$ cat src/rtl/game_tick_scheduler.sv
// game_tick_scheduler: central sequencer for the 16x16 flappy-bird playfield.
// Owns the game FSM (IDLE/READY/PLAY/PAUSE/OVER). Generates the single-cycle
// gravity, pipe-shift and pipe-spawn enables. Keeps the 0..999 score and
// shortens the pipe period as the score climbs.
// Optional feature: define GOD_MODE_EN to add a god_mode input. While god_mode
// is high, collisions are ignored in PLAY.
module game_tick_scheduler #(
  parameter int GRAV_DIV       = 768,
  parameter int PIPE_DIV_START = 1536,
  parameter int PIPE_DIV_MIN   = 512,
  parameter int SPEEDUP_STEP   = 128,
  parameter int SCORE_STEP     = 4,
  parameter int SPAWN_GAP      = 5,
  parameter int COUNTDOWN_CYC  = 3000
) (
  input  logic       clk,
  input  logic       reset,
  input  logic       start,
  input  logic       pause,
  input  logic       collision,
  input  logic       gate_pass,
`ifdef GOD_MODE_EN
  input  logic       god_mode,
`endif
  output logic       gravity_tick,
  output logic       pipe_tick,
  output logic       spawn_tick,
  output logic       field_clear,
  output logic       game_over,
  output logic [2:0] state,
  output logic [9:0] score
);

  localparam int GW  = $clog2(GRAV_DIV);
  localparam int PW  = $clog2(PIPE_DIV_START + 1);
  localparam int SW  = $clog2(SPAWN_GAP + 1);
  localparam int STW = $clog2(SCORE_STEP + 1);
  localparam int CW  = $clog2(COUNTDOWN_CYC + 1);

  localparam logic [GW-1:0]  GRAV_LAST   = GW'(GRAV_DIV - 1);
  localparam logic [SW-1:0]  SPAWN_LAST  = SW'(SPAWN_GAP - 1);
  localparam logic [STW-1:0] STEP_LAST   = STW'(SCORE_STEP - 1);
  localparam logic [CW-1:0]  CD_LAST     = CW'(COUNTDOWN_CYC - 1);
  localparam logic [31:0]    SPEED_FLOOR = 32'(PIPE_DIV_MIN + SPEEDUP_STEP);
  localparam logic [9:0]     SCORE_MAX   = 10'd999;

  typedef enum logic [2:0] {
    S_IDLE  = 3'd0,
    S_READY = 3'd1,
    S_PLAY  = 3'd2,
    S_PAUSE = 3'd3,
    S_OVER  = 3'd4
  } state_t;

  state_t           cur_state;
  logic [GW-1:0]    grav_cnt;
  logic [PW-1:0]    pipe_cnt;
  logic [PW-1:0]    pipe_period;
  logic [SW-1:0]    spawn_cnt;
  logic [STW-1:0]   step_cnt;
  logic [CW-1:0]    countdown;

  logic             hit;
  logic             load_ready;
  logic             play_run;
  logic             score_inc;
  logic             grav_wrap;
  logic             pipe_wrap;
  logic             spawn_wrap;
  logic [31:0]      period_wide;
  logic [PW-1:0]    next_period;

`ifdef GOD_MODE_EN
  assign hit = collision & ~god_mode;
`else
  assign hit = collision;
`endif

  assign state       = cur_state;
  assign load_ready  = start && (cur_state == S_IDLE || cur_state == S_OVER);
  assign play_run    = (cur_state == S_PLAY) && !hit && !pause;
  assign score_inc   = (cur_state == S_PLAY) && gate_pass && !hit && (score != SCORE_MAX);
  assign grav_wrap   = (grav_cnt == GRAV_LAST);
  assign pipe_wrap   = (pipe_cnt >= (pipe_period - PW'(1)));
  assign spawn_wrap  = (spawn_cnt == SPAWN_LAST);
  assign period_wide = 32'(pipe_period);
  assign next_period = (period_wide >= SPEED_FLOOR) ? (pipe_period - PW'(SPEEDUP_STEP))
                                                    : PW'(PIPE_DIV_MIN);

  // Game FSM with registered field_clear/game_over flags.
  always_ff @(posedge clk) begin
    if (reset) begin
      cur_state   <= S_IDLE;
      field_clear <= 1'b1;
      game_over   <= 1'b0;
    end else begin
      case (cur_state)
        S_IDLE: begin
          if (start) cur_state <= S_READY;
        end
        S_READY: begin
          if (countdown == '0) begin
            cur_state   <= S_PLAY;
            field_clear <= 1'b0;
          end
        end
        S_PLAY: begin
          if (hit) begin
            cur_state <= S_OVER;
            game_over <= 1'b1;
          end else if (pause) begin
            cur_state <= S_PAUSE;
          end
        end
        S_PAUSE: begin
          if (!pause) cur_state <= S_PLAY;
        end
        S_OVER: begin
          if (start) begin
            cur_state   <= S_READY;
            field_clear <= 1'b1;
            game_over   <= 1'b0;
          end
        end
        default: begin
          cur_state   <= S_IDLE;
          field_clear <= 1'b1;
          game_over   <= 1'b0;
        end
      endcase
    end
  end

  // READY countdown, loaded on every entry into READY.
  always_ff @(posedge clk) begin
    if (reset) begin
      countdown <= '0;
    end else if (load_ready) begin
      countdown <= CD_LAST;
    end else if (cur_state == S_READY && countdown != '0) begin
      countdown <= countdown - CW'(1);
    end
  end

  // Tick dividers: advance only while PLAY continues, so pause/over freeze the phase.
  always_ff @(posedge clk) begin
    if (reset || load_ready) begin
      grav_cnt     <= '0;
      pipe_cnt     <= '0;
      spawn_cnt    <= '0;
      gravity_tick <= 1'b0;
      pipe_tick    <= 1'b0;
      spawn_tick   <= 1'b0;
    end else begin
      gravity_tick <= 1'b0;
      pipe_tick    <= 1'b0;
      spawn_tick   <= 1'b0;
      if (play_run) begin
        if (grav_wrap) begin
          grav_cnt     <= '0;
          gravity_tick <= 1'b1;
        end else begin
          grav_cnt <= grav_cnt + GW'(1);
        end
        if (pipe_wrap) begin
          pipe_cnt  <= '0;
          pipe_tick <= 1'b1;
          if (spawn_wrap) begin
            spawn_cnt  <= '0;
            spawn_tick <= 1'b1;
          end else begin
            spawn_cnt <= spawn_cnt + SW'(1);
          end
        end else begin
          pipe_cnt <= pipe_cnt + PW'(1);
        end
      end
    end
  end

  // Score and speed ramp; step_cnt tracks the score modulo SCORE_STEP.
  always_ff @(posedge clk) begin
    if (reset || load_ready) begin
      score       <= '0;
      step_cnt    <= '0;
      pipe_period <= PW'(PIPE_DIV_START);
    end else if (score_inc) begin
      score <= score + 10'd1;
      if (step_cnt == STEP_LAST) begin
        step_cnt    <= '0;
        pipe_period <= next_period;
      end else begin
        step_cnt <= step_cnt + STW'(1);
      end
    end
  end

endmodule

$ cat config.mk
export PLATFORM = asap7
export DESIGN_NAME = game_tick_scheduler
export DESIGN_NICKNAME = d
export VERILOG_FILES = /design/src/rtl/game_tick_scheduler.sv
export SDC_FILE = /design/constraint.sdc
export NUM_CORES = 1
export LEC_CHECK = 0
export BUFFER_PORTS_ARGS = -buffer_cell BUFx2_ASAP7_75t_R
export CORE_MARGIN = 1
export CORE_UTILIZATION = 45
export CORNER = TC
export DETAILED_ROUTE_END_ITERATION = 10
export PLACE_DENSITY = 0.61
export SYNTH_ARGS = -nofsm -noshare
export SYNTH_HDL_FRONTEND = slang
export SYNTH_SLANG_ARGS = --single-unit
$ cat constraint.sdc
# times in ps, capacitances in fF
create_clock -name clk -period 480 [get_ports clk]
set_clock_uncertainty 20 [all_clocks]
set_input_delay 48 -clock clk [delete_from_list [all_inputs] [get_ports clk]]
set_output_delay 48 -clock clk [all_outputs]
set_load 1 [all_outputs]
==> results of run 1 <==
==> layer usage <==
metal  up-vias  GRT usage (%)  share of wire, %
M1        1204              -                 -
M2        1528           13.5                43
M3          84           12.1                49
M4          27           2.53               4.6
M5           0           2.16               2.9
M6           0              0                 0
M7           -              0                 0
==> sequential cells by signal, indices dropped and copies added (netlist names), 3 cells and up <==
register / flops
state: 3
spawn_cnt: 3
step_cnt: 3
pipe_cnt: 11
score: 10
countdown: 12
pipe_period: 4
grav_cnt: 10
==> power by group <==
part / switching, mW / total, mW / internal [mW]
Sequential: 0.0146 / 0.186 / 0.171
Combinational: 0.0467 / 0.0950 / 0.0483
Clock: 0.0539 / 0.122 / 0.0682
==> cells in the mapped netlist (all sizes together) (5+ instances only) <==
library cell | n | area share (%)
AND2 | 22 | 4.4
AND3 | 37 | 7.2
AND4 | 5 | 1.1
AO21 | 8 | 1.6
AOI21 | 9 | 2.3
BUF | 15 | 2.9
DFFHQN | 61 | 40
INV | 32 | 3.3
NAND2 | 21 | 4.1
NOR2 | 15 | 2.9
OA21 | 20 | 4.5
OA211 | 5 | 1.3
OAI21 | 9 | 2.3
OR2 | 9 | 1.8
OR3 | 17 | 3.3
OR4 | 7 | 1.6
OR5 | 7 | 1.8
XNOR2 | 15 | 5.4
XOR2 | 8 | 2.9
==> through the flow <==
stage | cell area, um^2 | hold slack, ps | power [mW] | setup slack (ps)
6_report | 49.4 | 8.81 | 0.403 | 84.7
5_1_grt | 49.4 | 3.83 | 0.416 | 74.2
4_1_cts | 49.4 | 6.17 | 0.406 | 83.3
3_5_place_dp | 47.4 | 44.5 | 0.287 | 85.2
3_3_place_gp | 47.4 | 45.4 | 0.287 | 89.0
2_1_floorplan | 44.9 | 22.7 | 0.280 | 146
==> layout make-up <==
| cell class | instances | area (um^2) |
|---|---|---|
| clock buffers | 14 | 1.78 |
| clock inverters | 1 | 0.0729 |
| fillers | 493 | 47.1 |
| inverters | 32 | 1.50 |
| multi-input cells | 231 | 24.3 |
| flip-flops and latches | 61 | 17.8 |
| well taps | 72 | 2.10 |
| repair buffers | 26 | 1.91 |
==> kinds of logic (layout without fill, tap and decap cells) <==
family                   count (synthesis)  count (layout)  share of synthesized area, %
XOR/XNOR                                23              23                          8.28
adder cells (fa/ha/maj)                  1               1                         0.292
AND/OR/NAND/NOR                        144             144                          29.5
buffers and inverters                   47              73                          6.27
flip-flops                              61              61                          39.6
AO/OA/AOI/OAI                           63              63                          16.0
==> worst reg2reg max path, stage delays in order, from the launching register on <==
cell      delay (ps)
DFFHQNx1          91
INVx4             19
OR5x1             92
OR4x1             68
OR3x1             40
XOR2x2            35
AND2x2            19
==> final timing paths <==
| check | start | end | slack, ps | depth (start not counted) |
|---|---|---|---|---|
| min | reset | countdown[5] | 9 | 4 |
| min reg2reg | spawn_cnt[1] | spawn_tick | 44 | 1 |
| max reg2reg | state[2] | grav_cnt[5] | 85 | 6 |
| max | state[2] | grav_cnt[5] | 85 | 6 |
==> repair_timing <==
action / 4_1_cts / 5_1_grt
hold endpoints to repair: 1 / 0
setup buffers: 0 / 0
hold buffers: 2 / 0
==> results by group, run 1 <==
Global routing
  • Global-route wire length before repair: 1190 um
  • Vias in the first global route: 2,747
  • Gr usage total: 6.20%
  • Gr ovfl total: 0
  • Pin count of the biggest net entering global routing: 33

CTS
  • Worst-skew pair later-pin latency: 64 ps
  • Max Root-Sink Buffers: 2
  • Clock transition at path regs: 32 ps
  • Clk root buf: BUFx2
  • TritonCTS clock tree: done
  • TritonCTS Buffers: 9
  • H-tree depth: 3
  • CTS Sinks: 61
  • CTS resizes: 0

Detailed routing
  • Wl on M2: just over 300 um
  • M4 wire len: 32 um
  • # DRC: 0
  • DR WL M3: 340 um
  • First-pass DRT Iterations: 3
  • Detail Route Antenna Nets: 0
  • Initial DRC Count: 44
  • Routed wire per std cell: roughly 1.6 um
  • Via density: 6.51
  • Vias: 2,843
  • Wirelength, routed: a little under 700 um

Worst setup path
  • Cell Chain, Critical Path: INVx4 > OR5x1 > OR4x1 > OR3x1 > XOR2x2 > AND2x2
  • Setup crit start kind: flop
  • Buffers and inverters on the worst path: 1
  • CP endpoint kind: flop
  • Slowest stage delay, CP: 92 ps
  • Slowest CP cell: OR5x1
  • Largest fanout on the critical path: 13
  • Setup CP Type: flop to flop
  • Top delay family on crit path: simple AND/OR/NAND/NOR gates
  • Arr. time, crit path: 428 ps
  • CP required: between 500 and 600 ps

Power
  • Peak supply drop: just over 4 mV
  • P_leak: 45.7 nW
  • P per Cell Area: 8150 nW/um^2

Floorplanning
  • Die X: ~12 um
  • I/O pin cnt: 24
  • Row cnt: 36
  • CORE AREA: 96.6 um^2
  • Die H: ~12 um
  • Die area: 144 um^2
  • Initial Util: 46.5%

Layout
  • Area grow syn2layout: 10.1%
  • Share of cells above drive strength 1: 33.7%
  • Diode count: 0
  • Final #Nets: 367
  • Most common cell after layout, fill and taps aside: DFFHQNx1
  • Most frequent cells in the layout: 61 x DFFHQNx1, 37 x AND3x1, 35 x BUFx2
  • Final Util: between 50 and 60%
  • Finished Layout Cells: 437

Run status
  • Outcome: complete, no violations

Timing
  • Actual transition at the worst max-transition pin: 117 ps
  • Setup total negative slack: 0 ps
  • Fmax: 2530 MHz
  • Final setup fails: 0
  • Slew Limit Fails: 0
  • Final Hold Viols: 0
  • Fin crit period: around 400 ps
  • RSZ-0062 raised after global routing: false
  • Worst rel slew slack: a little under two thirds
  • Part of the cycle the worst path needs: 82.4%

Yosys
  • Main synth FF type: DFFHQNx1
  • Post-synthesis cell count: 339
  • Seq cells post-synth: 61
  • Mapped Nets: 345
  • Avg Cell Area, Syn: 0.132 um^2
  • Post-synth ARST share: 0%
  • Sequential share of the synthesized area: 39.6%
  • Yosys Warn Count: 1
  • Netlist cell types: 34
  • Mapped Area: 44.9 um^2

Placement
  • Final RePlAce weighted congestion: 0.531
  • Detail Placement HPWL: 484 um
  • Cells after DPL: 420
  • Count of input and output buffers: 23

Min path
  • Hold/Removal Path Class: primary input to flop

Run
  • Max_cap viols: 0
No activity file was read; power rests on OpenSTA's default activity.
==> run 2, diff against run 1 <==
==> constraint.sdc (replaced) <==
# times in ps, capacitances in fF
create_clock -name clk -period 380 [get_ports clk]
set_clock_uncertainty 20 [all_clocks]
set_input_delay 38 -clock clk [delete_from_list [all_inputs] [get_ports clk]]
set_output_delay 38 -clock clk [all_outputs]
set_load 1 [all_outputs]
==> run 2 against run 1 <==
  * Sequential share of layout area fell by 0.29 points
  * Setup slack lost 45 ps
  * Fmax up 16%
  * Sequential power grew 25%
  * Clock-buffer cell count grew 1
  * Global-route usage barely moved
==> results by group, run 2 (synthesis results as in run 1) <==
Detailed routing
  • Detail Route Antenna Nets: 0
  • DR WL M3: 338 um
  • # DRC: 0
  • Wirelength, routed: 695 um
  • Initial DRC Count: 58
  • First-pass DRT Iterations: 2
  • M4 wire len: 41 um
  • Via density: 6.47
  • Wl on M2: 291 um
  • Vias: 2,894
  • Routed wire per std cell: around 1.6 um

Power
  • P per Cell Area: 9610 nW/um^2
  • P_leak: 46.5 nW
  • Peak supply drop: 2.30 mV

Worst setup path
  • Setup CP Type: flop to flop
  • Cell Chain, Critical Path: NAND3x1 > AOI211x1 > OA211x2 > AO21x1 > AOI21x1 > AND3x1
  • Setup crit start kind: flop
  • CP required: just over 400 ps
  • CP endpoint kind: flop
  • Largest fanout on the critical path: 13
  • Buffers and inverters on the worst path: 0
  • Top delay family on crit path: compound AO/OA/AOI/OAI gates
  • Slowest CP cell: DFFHQNx1
  • Slowest stage delay, CP: about 90 ps
  • Arr. time, crit path: 368 ps

Timing
  • Fmax: 2940 MHz
  • Worst rel slew slack: 69.6%
  • Final setup fails: 0
  • Slew Limit Fails: 0
  • RSZ-0062 raised after global routing: false
  • Actual transition at the worst max-transition pin: between 90 and 100 ps
  • Setup total negative slack: 0 ps
  • WHS: 12.1 ps
  • Final Hold Viols: 0
  • Worst setup margin: between 30 and 40 ps
  • Part of the cycle the worst path needs: about 90%
  • Fin crit period: 340 ps

Run
  • Max_cap viols: 0

Layout
  • Most frequent cells in the layout: 61 x DFFHQNx1, 38 x BUFx2, 37 x AND3x1
  • Most common cell after layout, fill and taps aside: DFFHQNx1
  • Fin area: 49.8 um^2
  • Sequential Area: 17.8 um^2
  • Multi-input gate area: 24.3 um^2
  • Final #Nets: 377
  • Fill cells: 527
  • Share of cells above drive strength 1: 35.5%
  • Max reg flops: 12
  • Top reg by flops: countdown
  • Largest registers: countdown x12, pipe_cnt x11
  • Diode count: 0
  • Area grow syn2layout: 11.0%

Global routing
  • Gr ovfl total: 0
  • Global-route wire length before repair: about 1200 um
  • GR Util M2: roughly 14%
  • Vias in the first global route: 2,775
  • Gr usage total: under 10%
  • Pin count of the biggest net entering global routing: 33
  • M3 track demand over resource: 11.7%
  • Busiest grt layer: M2
  • GR Util M4: under 10%

Floorplanning
  • I/O pin cnt: 24
  • Row cnt: 36
  • Die X: ~12 um
  • Die area: roughly 140 um^2
  • Initial Util: 46.5%
  • Die H: 12.0 um
  • CORE AREA: 96.6 um^2

CTS
  • Clk root buf: BUFx2
  • TritonCTS Buffers: 9
  • H-tree depth: 3
  • TritonCTS clock tree: done
  • Max Root-Sink Buffers: 2
  • Worst-skew pair later-pin latency: between 60 and 70 ps
  • CTS Sinks: 61
  • Clock transition at path regs: 29 ps

Placement
  • Count of input and output buffers: 23
  • Detail Placement HPWL: 498 um
  • Dpl cell area: approximately 48 um^2
  • Pre-CTS worst setup slack: between 40 and 50 ps
  • Final RePlAce weighted congestion: 0.526

Run status
  • Outcome: complete, no violations

Min path
  • Hold/Removal Path Class: primary input to flop
==> run 2: routing by layer <==
metal,part of all wire [%],vias to the layer above
M6,0,0
M4,5.9,28
M1,-,1224
M2,42,1538
M7,0,-
M3,49,104
M5,3.3,0
==> run 2: stage by stage <==
step	util (%)	cells	power [mW]
6_report	51.6	447	0.479
4_1_cts	51.5	446	0.483
3_3_place_gp	49.9	428	0.367
5_1_grt	51.6	447	0.495
3_5_place_dp	49.9	428	0.368
2_1_floorplan	-	339	0.354
==> run 2: worst paths after layout <==
| kind | start | endpoint | slack (ps) | cells past startpoint |
|---|---|---|---|---|
| max | pipe_period[8] | pipe_cnt[8] | 40 | 6 |
| min | gate_pass | score[0] | 12 | 4 |
| max reg2reg | pipe_period[8] | pipe_cnt[8] | 40 | 6 |
| min reg2reg | spawn_cnt[1] | spawn_tick | 42 | 1 |
==> run 2: final cells by class <==
type	instances	area share, %
tap	72	4.21
sequential	61	35.7
inverter	32	3.01
multi-input combinational	231	48.7
clock buffer	15	2.72
timing repair buffer	36	5.64
==> run 2: repair_timing <==
action | 4_1_cts | 5_1_grt
resized for setup | 0 | 0
endpoints found under the setup margin | 0 | 0
setup buffers | 0 | 0
hold endpoints to repair | 3 | 1
hold buffers | 3 | 1
==> run 2: power breakdown <==
group	total [mW]	leakage, nW	internal, mW	switching (mW)
Combinational	0.129	31.6	0.0657	0.0628
Sequential	0.232	13.4	0.216	0.0159
Clock	0.118	1.47	0.0539	0.0642
Total	0.479	46.5	0.336	0.143
==> run 2: tightest hold or removal path, cell delays in order <==
cell,delay (ps)
BUFx2,16
INVx1,7
OR5x1,27
AOI211x1,20
==> run 3, diff against run 2 <==
--- a/config.mk
+++ b/config.mk
@@ -5,6 +5,7 @@
 export SDC_FILE = /design/constraint.sdc
 export NUM_CORES = 1
 export LEC_CHECK = 0
+export ABC_AREA = 1
 export BUFFER_PORTS_ARGS = -buffer_cell BUFx2_ASAP7_75t_R
 export CORE_MARGIN = 1
 export CORE_UTILIZATION = 45
==> constraint.sdc (replaced) <==
# times in ps, capacitances in fF
create_clock -name clk -period 330 [get_ports clk]
set_clock_uncertainty 20 [all_clocks]
set_input_delay 33 -clock clk [delete_from_list [all_inputs] [get_ports clk]]
set_output_delay 33 -clock clk [all_outputs]
set_load 1 [all_outputs]
==> run 3 against run 2 <==
  * Clock power is 46% higher
  * Setup slack worse by 23 ps
  * Non-clock buffer count increased by 11
  * Total power up 36%
  * Worst hold slack got worse by 2.3 ps
  * Fmax grew 8.5%
  * Critical path type unchanged
  * Largest power group unchanged
==> results by group, run 3 <==
Layout
  • Finished Layout Cells: 564
  • Share of cells above drive strength 1: slightly below 30%
  • Area grow syn2layout: 11.0%
  • Largest registers: countdown x12, pipe_cnt x11
  • Diode count: 0
  • Fill cells: 625
  • Top reg by flops: countdown
  • Max reg flops: 12
  • Sequential Area: roughly 18 um^2
  • Final #Nets: between 400 and 500
  • Multi-input gate area: 31.8 um^2
  • Most frequent cells in the layout: 61 x INVx1, 61 x DFFHQNx1, 41 x NAND2x1, 41 x AOI21x1, 35 x NOR2x1

Detailed routing
  • # DRC: 0
  • Detail Route Antenna Nets: 0
  • First-pass DRT Iterations: 3
  • Via density: 6.13
  • Vias: 3,460
  • Routed wire per std cell: between 1 and 1.5 um
  • Initial DRC Count: 35
  • Wirelength, routed: 829 um

Run
  • Max_cap viols: 0

Power
  • Sw frac: a little over a third
  • Internal power: between 0.4 and 0.5 mW
  • Peak supply drop: 5.14 mV
  • Combinational Power Share: between 30% and 40%
  • Pwr Total: 0.653 mW
  • Net Switching: 0.226 mW
  • P per Cell Area: 10,800 nW/um^2
  • Clock power share: about a quarter
  • P_leak: 55.9 nW
  • Sequential share of power: between 40% and 50%

CTS
  • TritonCTS Buffers: 9
  • CTS resizes: 0
  • H-tree depth: 3
  • Clock transition at path regs: 22 ps
  • Max Root-Sink Buffers: 2
  • Clk root buf: BUFx4
  • TritonCTS clock tree: done
  • CTS Sinks: 61
  • Worst-skew pair later-pin latency: 63 ps

Worst setup path
  • Slowest stage delay, CP: 83 ps
  • Slowest CP cell: DFFHQNx1
  • Setup CP Type: flop to flop
  • Crit path launch: pipe_period[8]
  • Reg2Reg Setup Slack: 17 ps
  • Reg2reg start: pipe_period[8]
  • Arr. time, crit path: 343 ps
  • Critical Path Stages: 9
  • Cell mode on critical path: OAI21x1
  • CP required: 359 ps
  • Cells on worst reg2reg path: 9
  • CP Capture Point: pipe_cnt[0]
  • CP endpoint kind: flop
  • Cell Chain, Critical Path: NAND2x2 > OAI21x1 > INVx1 > OAI21x1 > AOI21x1 > AOI21x1 > OAI21x1 > BUFx6f > NOR2x1
  • Worst R2R End: pipe_cnt[0]
  • Top delay family on crit path: compound AO/OA/AOI/OAI gates
  • Largest fanout on the critical path: 13
  • Setup crit start kind: flop
  • Buffers and inverters on the worst path: 2

Min path
  • Hold/Removal Path Class: primary input to flop
  • Hold Path Stages: 4

Floorplanning
  • I/O pin cnt: 24
  • Die X: 13.0 um
  • Die area: 170 um^2
  • Row cnt: 40
  • CORE AREA: 118 um^2
  • Die H: ~13 um
  • Initial Util: 46.2%

Yosys
  • Netlist cell types: 37
  • Post-synthesis cell count: 436
  • Seq cells post-synth: 61
  • Main synth FF type: DFFHQNx1
  • Mapped Area: around 55 um^2
  • Yosys Warn Count: 1
  • Avg Cell Area, Syn: 0.125 um^2
  • Largest area contributor in the netlist: DFFHQNx1
  • Most frequent cells after synthesis: 61 x DFFHQNx1, 61 x INVx1, 41 x AOI21x1, 41 x NAND2x1, 35 x NOR2x1
  • Post-synth ARST share: 0%
  • Top cell type's share of synthesized area: 32.5%
  • Top area cells in the synthesized netlist: DFFHQNx1 33%, AOI21x1 8.7%, NAND2x1 6.6%
  • Mapped Nets: 442
  • Sequential share of the synthesized area: 32.5%

Placement
  • Detail Placement HPWL: approximately 650 um
  • Count of input and output buffers: 23
  • Final RePlAce weighted congestion: a little over 0.5
  • Cells after DPL: 545

Timing
  • Setup total negative slack: 0 ps
  • WHS: just under 10 ps
  • Slew Limit Fails: 0
  • Final Hold Viols: 0
  • Fmax: 3190 MHz
  • RSZ-0062 raised after global routing: false
  • Part of the cycle the worst path needs: 95.0%
  • Final setup fails: 0
  • Worst rel slew slack: 65.4%
  • Actual transition at the worst max-transition pin: 111 ps
  • Fin crit period: 313 ps

Global routing
  • Gr usage total: 6.56%
  • Gr ovfl total: 0
  • Vias in the first global route: 3,350
  • Pin count of the biggest net entering global routing: 19
  • Global-route wire length before repair: ~1400 um

Run status
  • Outcome: complete, no violations
==> run 3: cell count changes in the layout (fill, tap and decap cells not counted), moves of 12 or more <==
cell,delta
AND3x1,-16
AO21x1,+14
AOI21x1,+32
BUFx3,+12
INVx1,+33
NAND2x1,+20
NAND3x1,+12
NOR2x1,+20
NOR2x2,+12
OAI21x1,+19
==> run 3: cell type report <==
type / instances / area share (%)
inverters: 68 / 5.26
multi-input cells: 292 / 52.4
repair buffers: 47 / 6.24
clock buffers: 14 / 2.69
flip-flops and latches: 61 / 29.3
well taps: 80 / 3.84
clock inverters: 2 / 0.240
==> run 3: cell families after synthesis <==
logic type               share of synthesized area (%)
buffers and inverters                             9.30
AND/OR/NAND/NOR                                   30.9
adder cells (fa/ha/maj)                          0.240
flip-flops                                        32.5
AO/OA/AOI/OAI                                     22.3
XOR/XNOR                                          4.72
==> run 3: metrics by stage <==
| stage | worst slack, ps | util, % | area [um^2] |
|---|---|---|---|
| CTS | 17.0 | 51.3 | 60.7 |
| finish | 16.5 | 51.3 | 60.7 |
| global placement | 19.6 | 49.6 | 58.7 |
| detailed placement | 15.0 | 49.6 | 58.7 |
| floorplan | 29.3 | - | 54.7 |
| global route | 4.56 | 51.3 | 60.7 |
==> run 3: worst min-delay path: stages <==
cell     delay, ps
BUFx2           13
BUFx2           18
BUFx3           29
AOI21x1         12
==> run 3: worst min path at each step <==
stage	end	slack, ps	from
finish	countdown[1]	10	reset
global route	countdown[1]	8	reset
CTS	countdown[5]	9	reset
detailed placement	spawn_cnt[2]	35	spawn_cnt[2]
global placement	step_cnt[2]	35	step_cnt[2]
floorplan	countdown[11]	25	reset
==> run 3: power groups by stage <==
stage | Combinational, mW | Clock (mW) | Sequential (mW)
2_1_floorplan | 0.189 | 0 | 0.270
3_3_place_gp | 0.219 | 0 | 0.270
3_5_place_dp | 0.220 | 0 | 0.271
4_1_cts | 0.222 | 0.176 | 0.261
5_1_grt | 0.233 | 0.184 | 0.262
6_report | 0.219 | 0.172 | 0.261
==> run 3: routing by layer <==
metal	share of wire [%]	wire length, um	global-route usage, %
M7	0	0	0
M5	3.4	28	2.74
M4	4.7	39	1.94
M6	0	0	0
M2	41	343	14.0
M3	50	418	13.4
==> run 3: repair_timing <==
item / CTS / global route
setup buffers: 0 / 0
hold endpoints to repair: 11 / 0
hold buffers: 3 / 0
